File: config.mk
export PLATFORM = asap7
export DESIGN_NAME = cluster_collector_flat
export DESIGN_NICKNAME = d
export VERILOG_FILES = /design/src/rtl/cluster_collector_pkg.sv /design/src/rtl/cluster_collector_if.sv /design/src/rtl/cluster_slot_fifo.sv /design/src/rtl/cluster_collector.sv /design/src/flat_wrapper.sv
export SDC_FILE = /design/constraint.sdc
export NUM_CORES = 1
export LEC_CHECK = 0
export BUFFER_PORTS_ARGS = -buffer_cell BUFx2_ASAP7_75t_R
export CORE_MARGIN = 1
export CORE_UTILIZATION = 59
export CORNER = BC
export CTS_BUF_LIST = BUFx8_ASAP7_75t_R
export CTS_CLUSTER_SIZE = 40
export DETAILED_ROUTE_END_ITERATION = 16
export PLACE_DENSITY_LB_ADDON = 0.12
export SYNTH_ARGS = -nofsm -noshare
export SYNTH_HDL_FRONTEND = slang
export SYNTH_HIERARCHICAL = 1
export SYNTH_MINIMUM_KEEP_SIZE = 0
export SYNTH_SLANG_ARGS = --single-unit
File: constraint.sdc
# times in ps, capacitances in fF
create_clock -name clock -period 520 [get_ports clock]
set_input_delay 26 -clock clock [delete_from_list [all_inputs] [get_ports clock]]
set_output_delay 26 -clock clock [all_outputs]
set_load 1 [all_outputs]
File: src/rtl/cluster_collector_pkg.sv
// Shared cluster-packer definitions: slot width, empty-slot code, {cnt,adr} packing
// and the frame-control state encoding used by the collector.
package cluster_collector_pkg;

  localparam int unsigned SLOT_ADR_W = 11;
  localparam int unsigned SLOT_CNT_W = 3;
  localparam int unsigned SLOT_W     = SLOT_CNT_W + SLOT_ADR_W;

  localparam logic [SLOT_ADR_W-1:0] EMPTY_ADR = 11'h7FF;

  typedef struct packed {
    logic [SLOT_CNT_W-1:0] cnt;
    logic [SLOT_ADR_W-1:0] adr;
  } slot_t;

  localparam slot_t EMPTY_SLOT = {3'd0, EMPTY_ADR};

  // Frame control: waiting for the first frame_start, inside the first frame
  // (no length reference yet), or running with a reference length.
  typedef enum logic [1:0] {
    ST_WAIT  = 2'd0,
    ST_FIRST = 2'd1,
    ST_RUN   = 2'd2
  } frame_state_e;

  function automatic slot_t pack_slot(input logic [SLOT_CNT_W-1:0] cnt,
                                      input logic [SLOT_ADR_W-1:0] adr);
    slot_t s;
    s.cnt = cnt;
    s.adr = adr;
    return s;
  endfunction

endpackage

File: src/rtl/cluster_collector_if.sv
// Encoder-to-collector bus plus the collector's frame report.
//   master : drives encoder signals (frame_start, cluster_found, adr, cnt), reads the report
//   slave  : the collector; reads encoder signals, drives clusters_out, out_valid,
//            cluster_count, overflow, bad_adr, frame_err
interface cluster_collector_if #(
  parameter int unsigned MXCLUSTERS = 8,
  parameter int unsigned MXADRBITS  = 11
);
  localparam int unsigned OUT_W = MXCLUSTERS * cluster_collector_pkg::SLOT_W;

  logic                 frame_start;
  logic                 cluster_found;
  logic [MXADRBITS-1:0] adr;
  logic [2:0]           cnt;
  logic [OUT_W-1:0]     clusters_out;
  logic                 out_valid;
  logic [3:0]           cluster_count;
  logic                 overflow;
  logic                 bad_adr;
  logic                 frame_err;

  modport master (
    output frame_start, cluster_found, adr, cnt,
    input  clusters_out, out_valid, cluster_count, overflow, bad_adr, frame_err
  );

  modport slave (
    input  frame_start, cluster_found, adr, cnt,
    output clusters_out, out_valid, cluster_count, overflow, bad_adr, frame_err
  );

endinterface

File: src/rtl/cluster_slot_fifo.sv
// Slot store for one frame: slots fill in arrival order; writes past the last slot are dropped.
//   clk, rst_n : clock, async active-low reset
//   clear      : empty all slots; a simultaneous write lands in slot 0
//   write/data : append one slot
//   full       : all DEPTH slots used
//   count      : number of used slots
//   slots      : flattened slot contents, slot 0 in the low bits
module cluster_slot_fifo
  import cluster_collector_pkg::*;
#(
  parameter  int unsigned DEPTH = 8,
  localparam int unsigned CNT_W = $clog2(DEPTH + 1)
) (
  input  logic                    clk,
  input  logic                    rst_n,
  input  logic                    clear,
  input  logic                    write,
  input  slot_t                   data,
  output logic                    full,
  output logic [CNT_W-1:0]        count,
  output logic [DEPTH*SLOT_W-1:0] slots
);

  slot_t            slot_q [DEPTH];
  logic [CNT_W-1:0] wptr_q;

  assign full  = (wptr_q == CNT_W'(DEPTH));
  assign count = wptr_q;

  // Slot storage and write pointer
  always_ff @(posedge clk or negedge rst_n) begin
    if (!rst_n) begin
      for (int i = 0; i < int'(DEPTH); i++) slot_q[i] <= EMPTY_SLOT;
      wptr_q <= '0;
    end else if (clear) begin
      for (int i = 0; i < int'(DEPTH); i++) slot_q[i] <= EMPTY_SLOT;
      if (write) slot_q[0] <= data;
      wptr_q <= write ? CNT_W'(1) : '0;
    end else if (write && !full) begin
      for (int i = 0; i < int'(DEPTH); i++) begin
        if (wptr_q == CNT_W'(i)) slot_q[i] <= data;
      end
      wptr_q <= wptr_q + CNT_W'(1);
    end
  end

  // Flatten for the frame report
  always_comb begin
    slots = '0;
    for (int i = 0; i < int'(DEPTH); i++) slots[i*SLOT_W +: SLOT_W] = slot_q[i];
  end

endmodule

File: src/rtl/cluster_collector.sv
// Collects priority-encoder clusters into per-frame slots and reports the previous
// frame one cycle after each frame_start.
//   clock, reset_n : clock, async active-low reset
//   bus (slave)    : encoder inputs frame_start/cluster_found/adr/cnt;
//                    report clusters_out/out_valid/cluster_count/overflow/bad_adr/frame_err
module cluster_collector
  import cluster_collector_pkg::*;
#(
  parameter int unsigned MXCLUSTERS = 8,
  parameter int unsigned MXADRBITS  = 11,
  parameter int unsigned MXPADS     = 768
) (
  input logic                clock,
  input logic                reset_n,
  cluster_collector_if.slave bus
);

  localparam int unsigned CNT_W = $clog2(MXCLUSTERS + 1);
  localparam int unsigned LEN_W = 16;
  localparam int unsigned OUT_W = MXCLUSTERS * SLOT_W;

  logic                 in_range_c;
  logic                 dup_c;
  logic                 accept_c;
  logic                 fifo_write_c;
  slot_t                slot_c;
  logic                 fifo_full;
  logic [CNT_W-1:0]     fifo_count;
  logic [OUT_W-1:0]     fifo_slots;

  logic                 ovf_q;
  logic                 bad_q;
  logic                 last_valid_q;
  logic [MXADRBITS-1:0] last_adr_q;
  logic [LEN_W-1:0]     len_q;
  logic [LEN_W-1:0]     prev_len_q;

  frame_state_e         state_q;
  frame_state_e         state_d;
  logic                 publish_c;
  logic                 len_err_c;

  // Cluster qualification; the frame_start cycle never matches the old frame's last address
  assign in_range_c   = (32'(bus.adr) < MXPADS);
  assign dup_c        = last_valid_q && !bus.frame_start && (bus.adr == last_adr_q);
  assign accept_c     = bus.cluster_found && in_range_c && !dup_c;
  assign fifo_write_c = accept_c && (bus.frame_start || !fifo_full);
  assign slot_c       = pack_slot(bus.cnt, SLOT_ADR_W'(bus.adr));

  cluster_slot_fifo #(
    .DEPTH (MXCLUSTERS)
  ) u_slots (
    .clk   (clock),
    .rst_n (reset_n),
    .clear (bus.frame_start),
    .write (fifo_write_c),
    .data  (slot_c),
    .full  (fifo_full),
    .count (fifo_count),
    .slots (fifo_slots)
  );

  // Frame control state register
  always_ff @(posedge clock or negedge reset_n) begin
    if (!reset_n) state_q <= ST_WAIT;
    else          state_q <= state_d;
  end

  // Frame control next state: publish from the second frame_start, check length from the third
  always_comb begin
    state_d   = state_q;
    publish_c = 1'b0;
    len_err_c = 1'b0;
    if (bus.frame_start) begin
      case (state_q)
        ST_WAIT:  state_d = ST_FIRST;
        ST_FIRST: begin
          state_d   = ST_RUN;
          publish_c = 1'b1;
        end
        ST_RUN: begin
          publish_c = 1'b1;
          len_err_c = (len_q != prev_len_q);
        end
        default:  state_d = ST_WAIT;
      endcase
    end
  end

  // Per-frame flags, duplicate tracking and frame length
  always_ff @(posedge clock or negedge reset_n) begin
    if (!reset_n) begin
      ovf_q        <= 1'b0;
      bad_q        <= 1'b0;
      last_valid_q <= 1'b0;
      last_adr_q   <= '0;
      len_q        <= '0;
      prev_len_q   <= '0;
    end else if (bus.frame_start) begin
      ovf_q        <= 1'b0;
      bad_q        <= bus.cluster_found && !in_range_c;
      last_valid_q <= accept_c;
      if (accept_c) last_adr_q <= bus.adr;
      len_q        <= LEN_W'(1);
      if (state_q != ST_WAIT) prev_len_q <= len_q;
    end else begin
      if (accept_c && fifo_full)             ovf_q <= 1'b1;
      if (bus.cluster_found && !in_range_c) bad_q <= 1'b1;
      if (accept_c) begin
        last_valid_q <= 1'b1;
        last_adr_q   <= bus.adr;
      end
      if (len_q != '1) len_q <= len_q + LEN_W'(1);
    end
  end

  // Report registers, held until the next publish
  always_ff @(posedge clock or negedge reset_n) begin
    if (!reset_n) begin
      bus.clusters_out  <= {MXCLUSTERS{EMPTY_SLOT}};
      bus.cluster_count <= 4'd0;
      bus.out_valid     <= 1'b0;
      bus.overflow      <= 1'b0;
      bus.bad_adr       <= 1'b0;
      bus.frame_err     <= 1'b0;
    end else begin
      bus.out_valid <= publish_c;
      if (publish_c) begin
        bus.clusters_out  <= fifo_slots;
        bus.cluster_count <= 4'(fifo_count);
        bus.overflow      <= ovf_q;
        bus.bad_adr       <= bad_q;
        bus.frame_err     <= len_err_c;
      end
    end
  end

endmodule

File: src/flat_wrapper.sv
// flat-port wrapper written by rule: the top's interface ports become plain ports
module cluster_collector_flat import cluster_collector_pkg::*;
#(
  parameter int unsigned MXCLUSTERS = 8,
  parameter int unsigned MXADRBITS  = 11,
  parameter int unsigned MXPADS     = 768
)
  (clock, reset_n, bus_frame_start, bus_cluster_found, bus_adr, bus_cnt, bus_clusters_out, bus_out_valid, bus_cluster_count, bus_overflow, bus_bad_adr, bus_frame_err);
  cluster_collector_if #(.MXCLUSTERS(MXCLUSTERS), .MXADRBITS(MXADRBITS)) bus_i ();
  input logic clock;
  input logic reset_n;
  input wire logic [$bits(bus_i.frame_start)-1:0] bus_frame_start;
  input wire logic [$bits(bus_i.cluster_found)-1:0] bus_cluster_found;
  input wire logic [$bits(bus_i.adr)-1:0] bus_adr;
  input wire logic [$bits(bus_i.cnt)-1:0] bus_cnt;
  output wire logic [$bits(bus_i.clusters_out)-1:0] bus_clusters_out;
  output wire logic [$bits(bus_i.out_valid)-1:0] bus_out_valid;
  output wire logic [$bits(bus_i.cluster_count)-1:0] bus_cluster_count;
  output wire logic [$bits(bus_i.overflow)-1:0] bus_overflow;
  output wire logic [$bits(bus_i.bad_adr)-1:0] bus_bad_adr;
  output wire logic [$bits(bus_i.frame_err)-1:0] bus_frame_err;
  assign bus_i.frame_start = bus_frame_start;
  assign bus_i.cluster_found = bus_cluster_found;
  assign bus_i.adr = bus_adr;
  assign bus_i.cnt = bus_cnt;
  assign bus_clusters_out = bus_i.clusters_out;
  assign bus_out_valid = bus_i.out_valid;
  assign bus_cluster_count = bus_i.cluster_count;
  assign bus_overflow = bus_i.overflow;
  assign bus_bad_adr = bus_i.bad_adr;
  assign bus_frame_err = bus_i.frame_err;
  cluster_collector #(.MXCLUSTERS(MXCLUSTERS), .MXADRBITS(MXADRBITS), .MXPADS(MXPADS)) u_core (.clock(clock), .reset_n(reset_n), .bus(bus_i));
endmodule
==> After elaboration in Yosys (flattened, before gate mapping) <==
Cells that the tools add are included.
{ "totals": {"in_bits": 18, "wordCells": 114, "register_bits": 284} }
{ "classes": {"n_lt_le_gt_ge": 1, "eq_ne": 13, "muxes": 27, "reduce_logical": 40, "addsub": 2, "bitwise": 1} }
{ "op_table": {"columns": ["cell", "count"], "rows": [
  ["112-bit two-way mux", 2],
  ["14-bit two-way mux", 9],
  ["16-bit two-way mux", 2],
  ["2-bit nonzero test", 14],
  ["2-bit AND reduction", 10],
  ["16-bit by 1-bit adder with 16-bit output, second input constant", 1],
  ["4-bit by 3-bit equality test with 1-bit output, second input constant", 4],
  ["16-bit inequality test", 1],
  ["16-bit inequality test, second input constant", 1],
  ["11-bit equality test", 1],
  ["11-bit by 10-bit less-than comparator with 1-bit output, second input constant", 1],
  ["1-bit two-way mux", 11],
  ["4-bit by 2-bit equality test with 1-bit output, second input constant", 2],
  ["1-bit logical AND", 8],
  ["4-bit two-way mux", 2],
  ["2-bit case mux with 3 select lines", 1],
  ["4-bit by 1-bit adder with 4-bit output, second input constant", 1],
  ["4-bit by 1-bit equality test with 1-bit output, second input constant", 1],
  ["4-bit equality test, second input constant", 1],
  ["1-bit logical NOT", 4],
  ["4-bit logical NOT", 1],
  ["2-bit by 1-bit equality test with 1-bit output, second input constant", 1],
  ["2-bit equality test, second input constant", 1],
  ["2-bit logical NOT", 1],
  ["other kinds (3)", 3]
]} }

==> Depth between registers and ports, before layout <==
Gate-level depths: netlist of the first run.
{ "logic_depth": {"ltp_word": 9, "mapped_depth": 10, "ltp_nobuf": 8} }

==> Hierarchy <==
The synthesis of the first run kept the hierarchy.
{ "modules_own_cells": {"columns": ["module", "n_inst", "cells_each", "seq_area_each_um2", "area_each_um2"], "rows": [
  ["cluster_collector", 1, 738, 63.685, 111.610],
  ["cluster_slot_fifo", 1, 558, 43.973, 81.240]
]} }

==> Worst setup path after synthesis of the first run <==
Ideal clock, no wire load.
{ "synth_path": {"path_kind": "reg2reg", "start": "register u_core.last_adr_q[7]", "end": "register u_core.u_slots.slot_q, in the netlist u_core/u_slots/slots[25]", "path_slack_ps": 232.7, "synth_period_minus_slack_ps": 287.3, "path_stages_with_launch": 11, "setup_ps": 15.6, "arrival_ps": 271.7, "required_time_ps": 504.4, "cell_sequence": "DFFASRHQNx1 -> XOR2x2 -> AND5x1 -> AO31x2 -> BUFx2 -> AOI21x1 -> AND3x4 -> AND3x4 -> BUFx3 -> OR3x1 -> OAI21x1"} }
{ "synth_via": {"elab_chain_len": 8} }
{ "synth_rtl": {"columns": ["item", "line", "source"], "rows": [
  ["start, declared", "cluster_collector.sv:34", "logic [MXADRBITS-1:0] last_adr_q;"],
  ["start signal, assigned", "cluster_collector.sv:103", "if (accept_c) last_adr_q <= bus.adr;"],
  ["start signal, assigned", "cluster_collector.sv:111", "last_adr_q <= bus.adr;"],
  ["11-bit equality test", "cluster_collector.sv:45", "assign dup_c = last_valid_q && !bus.frame_start && (bus.adr == last_adr_q);"],
  ["1-bit logical AND", "cluster_collector.sv:45", null],
  ["1-bit logical NOT", "cluster_collector.sv:46", "assign accept_c = bus.cluster_found && in_range_c && !dup_c;"],
  ["1-bit logical AND", "cluster_collector.sv:46", null],
  ["1-bit logical AND", "cluster_collector.sv:47", "assign fifo_write_c = accept_c && (bus.frame_start || !fifo_full);"],
  ["via u_core.fifo_write_c", "cluster_collector.sv:25", "logic fifo_write_c;"],
  ["1-bit logical AND", "cluster_slot_fifo.sv:39", "end else if (write && !full) begin"],
  ["2-bit nonzero test (no source line)", null, null],
  ["2-bit AND reduction (no source line)", null, null],
  ["end signal, assigned by index", "cluster_slot_fifo.sv:41", "if (wptr_q == CNT_W'(i)) slot_q[i] <= data;"],
  ["end, declared", "cluster_slot_fifo.sv:24", "slot_t slot_q [DEPTH];"]
]} }
The timed path passes the listed nets, and every way through them passes these cells.
A chain may end at the register's enable or synchronous reset.

==> Final worst setup path of the first run <==
{ "layout_path": {"start": "register u_core.last_adr_q[7]", "end": "register u_core.u_slots.slot_q, in the netlist u_core/u_slots/slots[10]"} }
{ "layout_via": {"elab_chain_len": 8, "elab_cells_between_ends": 10, "classes_between": "eq/ne (1); mux (2); reduce/logical (7)"} }
{ "layout_rtl": {"columns": ["item", "line"], "rows": [
  ["11-bit equality test *", "cluster_collector.sv:45"],
  ["1-bit logical AND *", "cluster_collector.sv:45"],
  ["1-bit logical NOT *", "cluster_collector.sv:46"],
  ["1-bit logical AND *", "cluster_collector.sv:46"],
  ["1-bit logical AND *", "cluster_collector.sv:47"],
  ["via u_core.fifo_write_c", "cluster_collector.sv:25"],
  ["1-bit logical AND", "cluster_slot_fifo.sv:39"],
  ["2-bit nonzero test (no source line)", null],
  ["2-bit AND reduction (no source line)", null]
]} }
The timed path passes the listed nets; every way through them passes the cells marked *.

==> run metrics, run 1 <==
Async SR Flop Fraction=100%; Worst path max stage delay=46 ps; status=finished with violations; CP Class=reg -> reg; port buffer count=137; CP endpoint kind=flip-flop; Slew Viols, Final=0; Post-CTS Setup Repair Bufs=0; # setup viols final=0; fmax=3030 MHz; antenna viol nets, final=0; worst hold path type=in -> reg; Seq/Total Area, Yosys=a little under three fifths; PD cells=between 10000 and 15000 nW/µm²; die width=between 20 and 25 µm; Post-synth top cells=DFFASRHQNx1 (284), INVx1 (245), OR3x1 (124); Max VDD drop=approximately 4.8 mV; LEAKAGE=0.110 µW; gr ovfl total=0; io pins=around 140; Mean Syn Cell Area=between 0.1 and 0.15 µm²; Max FO, Critical Path=16; CP Data Required Time=around 570 ps; first-pass GRT wire length=6060 µm; drt pass-1 iters=4; Fin Clk Skew=between 4 and 5 ps; latest clock arrival within the worst-skew pair=64 ps; worst-margin pin slew=228 ps; vias in the first global route=approximately 12k; ys flop type=DFFASRHQNx1; via/cell ratio=7.09; proportion of layout cells with a drive suffix above 1=about a quarter; Post-DP Area=between 200 and 250 µm²; row count=66; fin crit share=63.4%; diode count=0; worst hold slack=-1.73 ps; synth unique cells=39; TritonCTS clock tree=done; total CTS buffers=31; global routing's busiest layer=M2; GR M4 Demand/Resource=between 2 and 2.5%; Critical Path AT=about 380 ps; R2R setup slack=between 150 and 200 ps; Worst path slowest cell=DFFASRHQNx1; All-Layer GR Usage=around 11%; minimum clock period=roughly 330 ps; Max Cap Viol=0; drt wl/cell=~2.1 µm; Vias=about 13k; clock tree buffer depth=3; GR Util M2=between 20% and 30%; Synth Instances=between 1k and 1.5k; failing checks=hold timing; top-count cell post-synth=DFFASRHQNx1; crit path launch type=flip-flop; Syn-to-layout area delta=16.0%; # DRC=0; drt total wl=3880 µm; WP buf/inv=0; clock-pin slew on the worst setup and hold paths=12 ps; post-synth top area share=a little under three fifths; Root Buffer=BUFx8; Die Y-Extent=20.1 µm; relative slew slack=between 20 and 30%; CP delay by family, top=compound AO/OA/AOI/OAI gates; Hold Fails Final Rpt=1; Cell Area, Synth=193 µm²; TNS Setup=0 ps; #FFs+latches synth=approximately 280; design area=approximately 220 µm²; Initial Utilization=roughly 60%; Synth area leaders=DFFASRHQNx1 (56%), OA21x2 (6.2%), OR3x1 (5.6%), AO21x1 (5.6%), INVx1 (5.6%); gpl congestion=about 0.55; HPWL after DPL=between 2000 and 2500 µm; GR M3 Demand/Resource=between 20% and 30%; Iter 0 DRT Violations=between 400 and 500; area leader, netlist=DFFASRHQNx1; worst-path cell chain=XOR2x2, AND5x1, AO31x2, AOI21x1, AND3x4, NAND2x1, OA21x2, OA21x2; yosys warns=34; Sink Count=between 200 and 300; largest net degree at the start of global routing=~140; RSZ-0062 raised after global routing=no; die area=between 400 and 500 µm²; Total Nets Final=between 1.5k and 2k; H-Tree Depth=1; Core Footprint=~320 µm²; cell with the most instances on the worst path=OA21x2
## sequential cells by signal, indices dropped and copies added, names as in the netlist, 2 cells and up
name,cells
u_core/prev_len_q,16
u_core/len_q,16
u_core/u_slots/count,4
u_core/u_slots/slots,112
u_core/last_adr_q,11
u_core/state_q,2
u_core/bus.clusters_out,112
u_core/bus.cluster_count,4
## what timing repair did
item / 4_1_cts / 5_1_grt
gates resized for setup: 0 / 0
hold buffers: 36 / 1
hold endpoints to repair: 70 / 23
## power breakdown
part	total [µW]	switching (µW)	internal (µW)
Combinational	955	490	465
Sequential	1050	74.7	971
Clock	635	284	351
## final timing paths
check / from / end / cells after the start
worst min register to register: u_core/bus.frame_err / u_core/bus.frame_err / 1
worst min-delay path: bus_frame_start / u_core/ovf_q / 2
max in group asynchronous: reset_n / u_core/bus.clusters_out[21] / 6
min in group asynchronous: reset_n / u_core/prev_len_q[11] / 4
worst max-delay path: u_core/last_adr_q[7] / u_core/u_slots/slots[10] / 8
worst max register to register: u_core/last_adr_q[7] / u_core/u_slots/slots[10] / 8
## stage by stage
step	hold WS [ps]	total power (µW)	util, %	instances	setup slack [ps]
5_1_grt	0.395	2710	69.6	1864	183
2_1_floorplan	0.208	1760	-	1578	233
3_3_place_gp	38.9	2000	66.3	1772	185
4_1_cts	0.918	2630	69.5	1862	195
6_report	-1.73	2640	69.6	1864	190
3_5_place_dp	39.0	2010	66.3	1772	182
## layout by cell type, fill, tap and decap left out, drive strengths merged
| cell type | count |
|---|---|
| NOR3 | 1 |
| AO31 | 1 |
| INV | 263 |
| OR2 | 14 |
| BUF | 223 |
| OA21 | 118 |
| AND5 | 6 |
| AO32 | 1 |
| XNOR2 | 19 |
| DFFASRHQN | 284 |
| OA211 | 6 |
| AOI21 | 17 |
| OAI22 | 2 |
| OR3 | 125 |
| AO221 | 1 |
| NOR2 | 6 |
| AO21 | 124 |
| AOI211 | 1 |
| AND2 | 22 |
| AND4 | 10 |
| OR5 | 4 |
| XOR2 | 15 |
| OR4 | 7 |
| TIEHI | 284 |
| AND3 | 121 |
| OAI21 | 31 |
| NAND2 | 26 |
## final cells by class
cell class                 instances  area [µm²]
tap                              132        3.85
inverter                         249        11.0
clock buffer                      40        7.00
sequential                       284         108
timing repair buffer             183        14.0
multi-input combinational        678        67.1
fill                            1685        97.7
clock inverter                    14       0.656
tie                              284        12.4
## layer usage
metal,wire length (µm),vias up
M7,0,-
M6,0,0
M5,86,0
M4,494,106
M3,1910,991
M2,1390,7373
M1,-,4746
## cell families (layout without fill, tap and decap cells)
logic type | after synthesis | in the layout | synth area share [%]
and+or+nand+nor | 342 | 342 | 16.3
other | 2 | 284 | 0.0454
AOI/OAI and AO/OA | 302 | 302 | 15.6
DFF | 284 | 284 | 55.8
xor gates and xnor gates | 34 | 34 | 2.83
buffers and inverters | 332 | 486 | 9.37
No activity file was read; power rests on OpenSTA's default activity.
==> run 2, diff against run 1 <==
- clock period: 520 -> 340 ps (I/O delays scaled with it)
==> run 2 against run 1 <==
  * The run ends with slew limit unresolved
  * Die area unchanged
  * Clock power is 45% higher
  * Clock-buffer cell count shrank 4
  * Register-to-register slack worse by 140 ps
  * Clock skew is 1.0 ps higher
  * First-iteration DRC count is 14% lower
  * Hold slack better by 5.7 ps
  * Flip-flop and latch count is the same
  * Critical endpoint is now u_core/u_slots/slots[52]
==> run metrics, run 2 (same netlist as run 1, synthesis figures left out) <==
Initial Utilization=60.0% (unchanged); Max FO, Critical Path=14 (-2); Max VDD drop=5.01 mV (+5.3%); worst-margin pin slew=345 ps (+118 ps); Post-CTS Setup Repair Bufs=0 (unchanged); drt wl/cell=2.09 µm (+0.53%); diode count=0 (unchanged); placed insts=1781 (+0.51%); antenna viol nets, final=0 (unchanged); Fin Clk Skew=5.54 ps (+0.998 ps); status=finished with violations; fin crit share=85.8% (+22 points); gpl congestion=0.547 (-0.24%); Syn-to-layout area delta=17.2%; PD cells=17700 nW/µm² (+50%); largest net degree at the start of global routing=117 (-15%); port buffer count=137 (unchanged); CP endpoint kind=flip-flop; Iter 0 DRT Violations=401 (-14%); internal power=2710 µW (+52%); CP Data Required Time=390 ps (-180 ps); io pins=138 (unchanged); Flop pwr share=39.9% (+0.2 points); Comb pwr share=37.2% (+1.0 points); sw frac=32.4% (+0.22 points); vias in the first global route=12.1k (+4.1%); clock-pin slew on the worst setup and hold paths=12 ps (about the same); Critical Path AT=341 ps (-38 ps); TNS Setup=0 ps (unchanged); Root Buffer=BUFx8; die width=20.1 µm (unchanged); CP delay by family, top=simple AND/OR/NAND/NOR gates; Core Footprint=321 µm² (unchanged); filler cell count=1678 (-0.42%); Die Y-Extent=20.1 µm (unchanged); failing checks=slew limit; via/cell ratio=7.13 (+0.56%); Total Nets Final=1768 (+2.3%); TritonCTS clock tree=done; die area=403 µm² (unchanged); first-pass GRT wire length=6290 µm (+3.7%); CP Class=reg -> reg; Clk pwr share=22.9% (-1.2 points); total CTS buffers=31 (unchanged); Slew Viols, Final=34 (+34); most frequent cells in the layout=DFFASRHQNx1 (284), TIEHIx1 (284), INVx1 (259); # DRC=0 (unchanged); RSZ-0062 raised after global routing=no; Post-CTS Resized=0 (unchanged); worst hold path type=in -> reg; # setup viols final=0 (unchanged); Hold Fails Final Rpt=0 (-1); Worst path max stage delay=52 ps (+6 ps); crit path launch type=flip-flop; proportion of layout cells with a drive suffix above 1=26.5% (+1.4 points); fmax=3430 MHz (+13%); final cell count without fillers=1900 (+1.9%); number of hold buffers added after cts=68 (+89%); row count=66 (unchanged); Worst path slowest cell=OR5x1; All-Layer GR Usage=11.8% (+0.40 points); relative slew slack=-7.89% (-37 points); HPWL after DPL=2490 µm (+0.88%); WP buf/inv=2 (+2); Vias=13.5k (+2.5%); Psw=1300 µW (+53%); H-Tree Depth=1 (unchanged); Max Cap Viol=0 (unchanged); Post-DP Area=214 µm² (+0.53%); Sink Count=284 (unchanged); clock tree buffer depth=3 (unchanged); drt total wl=3980 µm (+2.5%); gr ovfl total=0 (unchanged); drt pass-1 iters=5 (+1); worst-path cell chain=XOR2x2, AND5x1, AO31x2, AOI21x1, BUFx3, INVx1, OR5x1, OA21x2; latest clock arrival within the worst-skew pair=66 ps (+2 ps); minimum clock period=292 ps (-38.1 ps); design area=226 µm² (+1.1%); LEAKAGE=0.112 µW (+1.9%)
-- run 2: changes by cell type in the layout (fill, tap and decap cells not counted) --
| cell | before | now |
|---|---|---|
| BUFx16f | 1 | 0 |
| BUFx2 | 172 | 203 |
| BUFx3 | 5 | 8 |
| BUFx6f | 3 | 9 |
| BUFx8 | 41 | 37 |
| INVx1 | 256 | 259 |
| INVx2 | 5 | 2 |
| INVx3 | 1 | 2 |
-- run 2: final timing paths --
path | end | slack [ps] | cells past startpoint | startpoint
max | u_core/u_slots/slots[52] | 48 | 8 | u_core/last_adr_q[0]
min | u_core/u_slots/slots[12] | 4 | 5 | bus_cnt[1]
max reg2reg | u_core/u_slots/slots[52] | 48 | 8 | u_core/last_adr_q[0]
min reg2reg | u_core/bus.frame_err | 42 | 1 | u_core/bus.frame_err
max in group asynchronous | u_core/u_slots/slots[103] | 205 | 5 | reset_n
min in group asynchronous | u_core/bus.clusters_out[20] | 12 | 4 | reset_n
-- run 2: routing by layer --
| metal | vias up | global-route usage [%] | wire, µm |
|---|---|---|---|
| M7 | - | 0 | 0 |
| M6 | 0 | 0 | 0 |
| M5 | 2 | 2.09 | 104 |
| M4 | 113 | 2.38 | 517 |
| M3 | 1062 | 24.0 | 1990 |
| M2 | 7549 | 29.5 | 1370 |
| M1 | 4821 | - | - |
-- run 2: per-stage QoR --
step	setup slack [ps]	total power [µW]	hold WS (ps)	utilization [%]
2_1_floorplan	52.7	2690	-8.79	-
3_3_place_gp	62.0	3060	34.5	66.6
3_5_place_dp	57.7	3080	33.8	66.6
4_1_cts	54.0	4000	2.04	70.3
5_1_grt	44.7	4120	2.62	70.3
6_report	48.3	4010	3.97	70.3
-- run 2: tightest hold or removal path, cell delays in order --
cell and delay, ps:
BUFx2 10, BUFx2 14, BUFx2 13, AO32x1 13, BUFx2 13
-- run 2: area by class of cell --
type	count	area (µm²)	area share, %
Inverter	249	11.0	4.87
Sequential cell	284	108	47.6
Tap cell	132	3.85	1.70
Tie cell	284	12.4	5.49
Multi-Input combinational cell	678	67.1	29.7
Clock buffer	36	6.30	2.79
Clock inverter	15	0.685	0.303
Timing Repair Buffer	222	17.1	7.56
-- run 2: power groups by stage --
stage	clock (µW)	sequential, µW	combinational, µW
floorplan	0	1610	1080
global placement	0	1620	1440
detailed placement	0	1630	1450
CTS	918	1600	1480
global route	956	1610	1550
finish	918	1600	1490
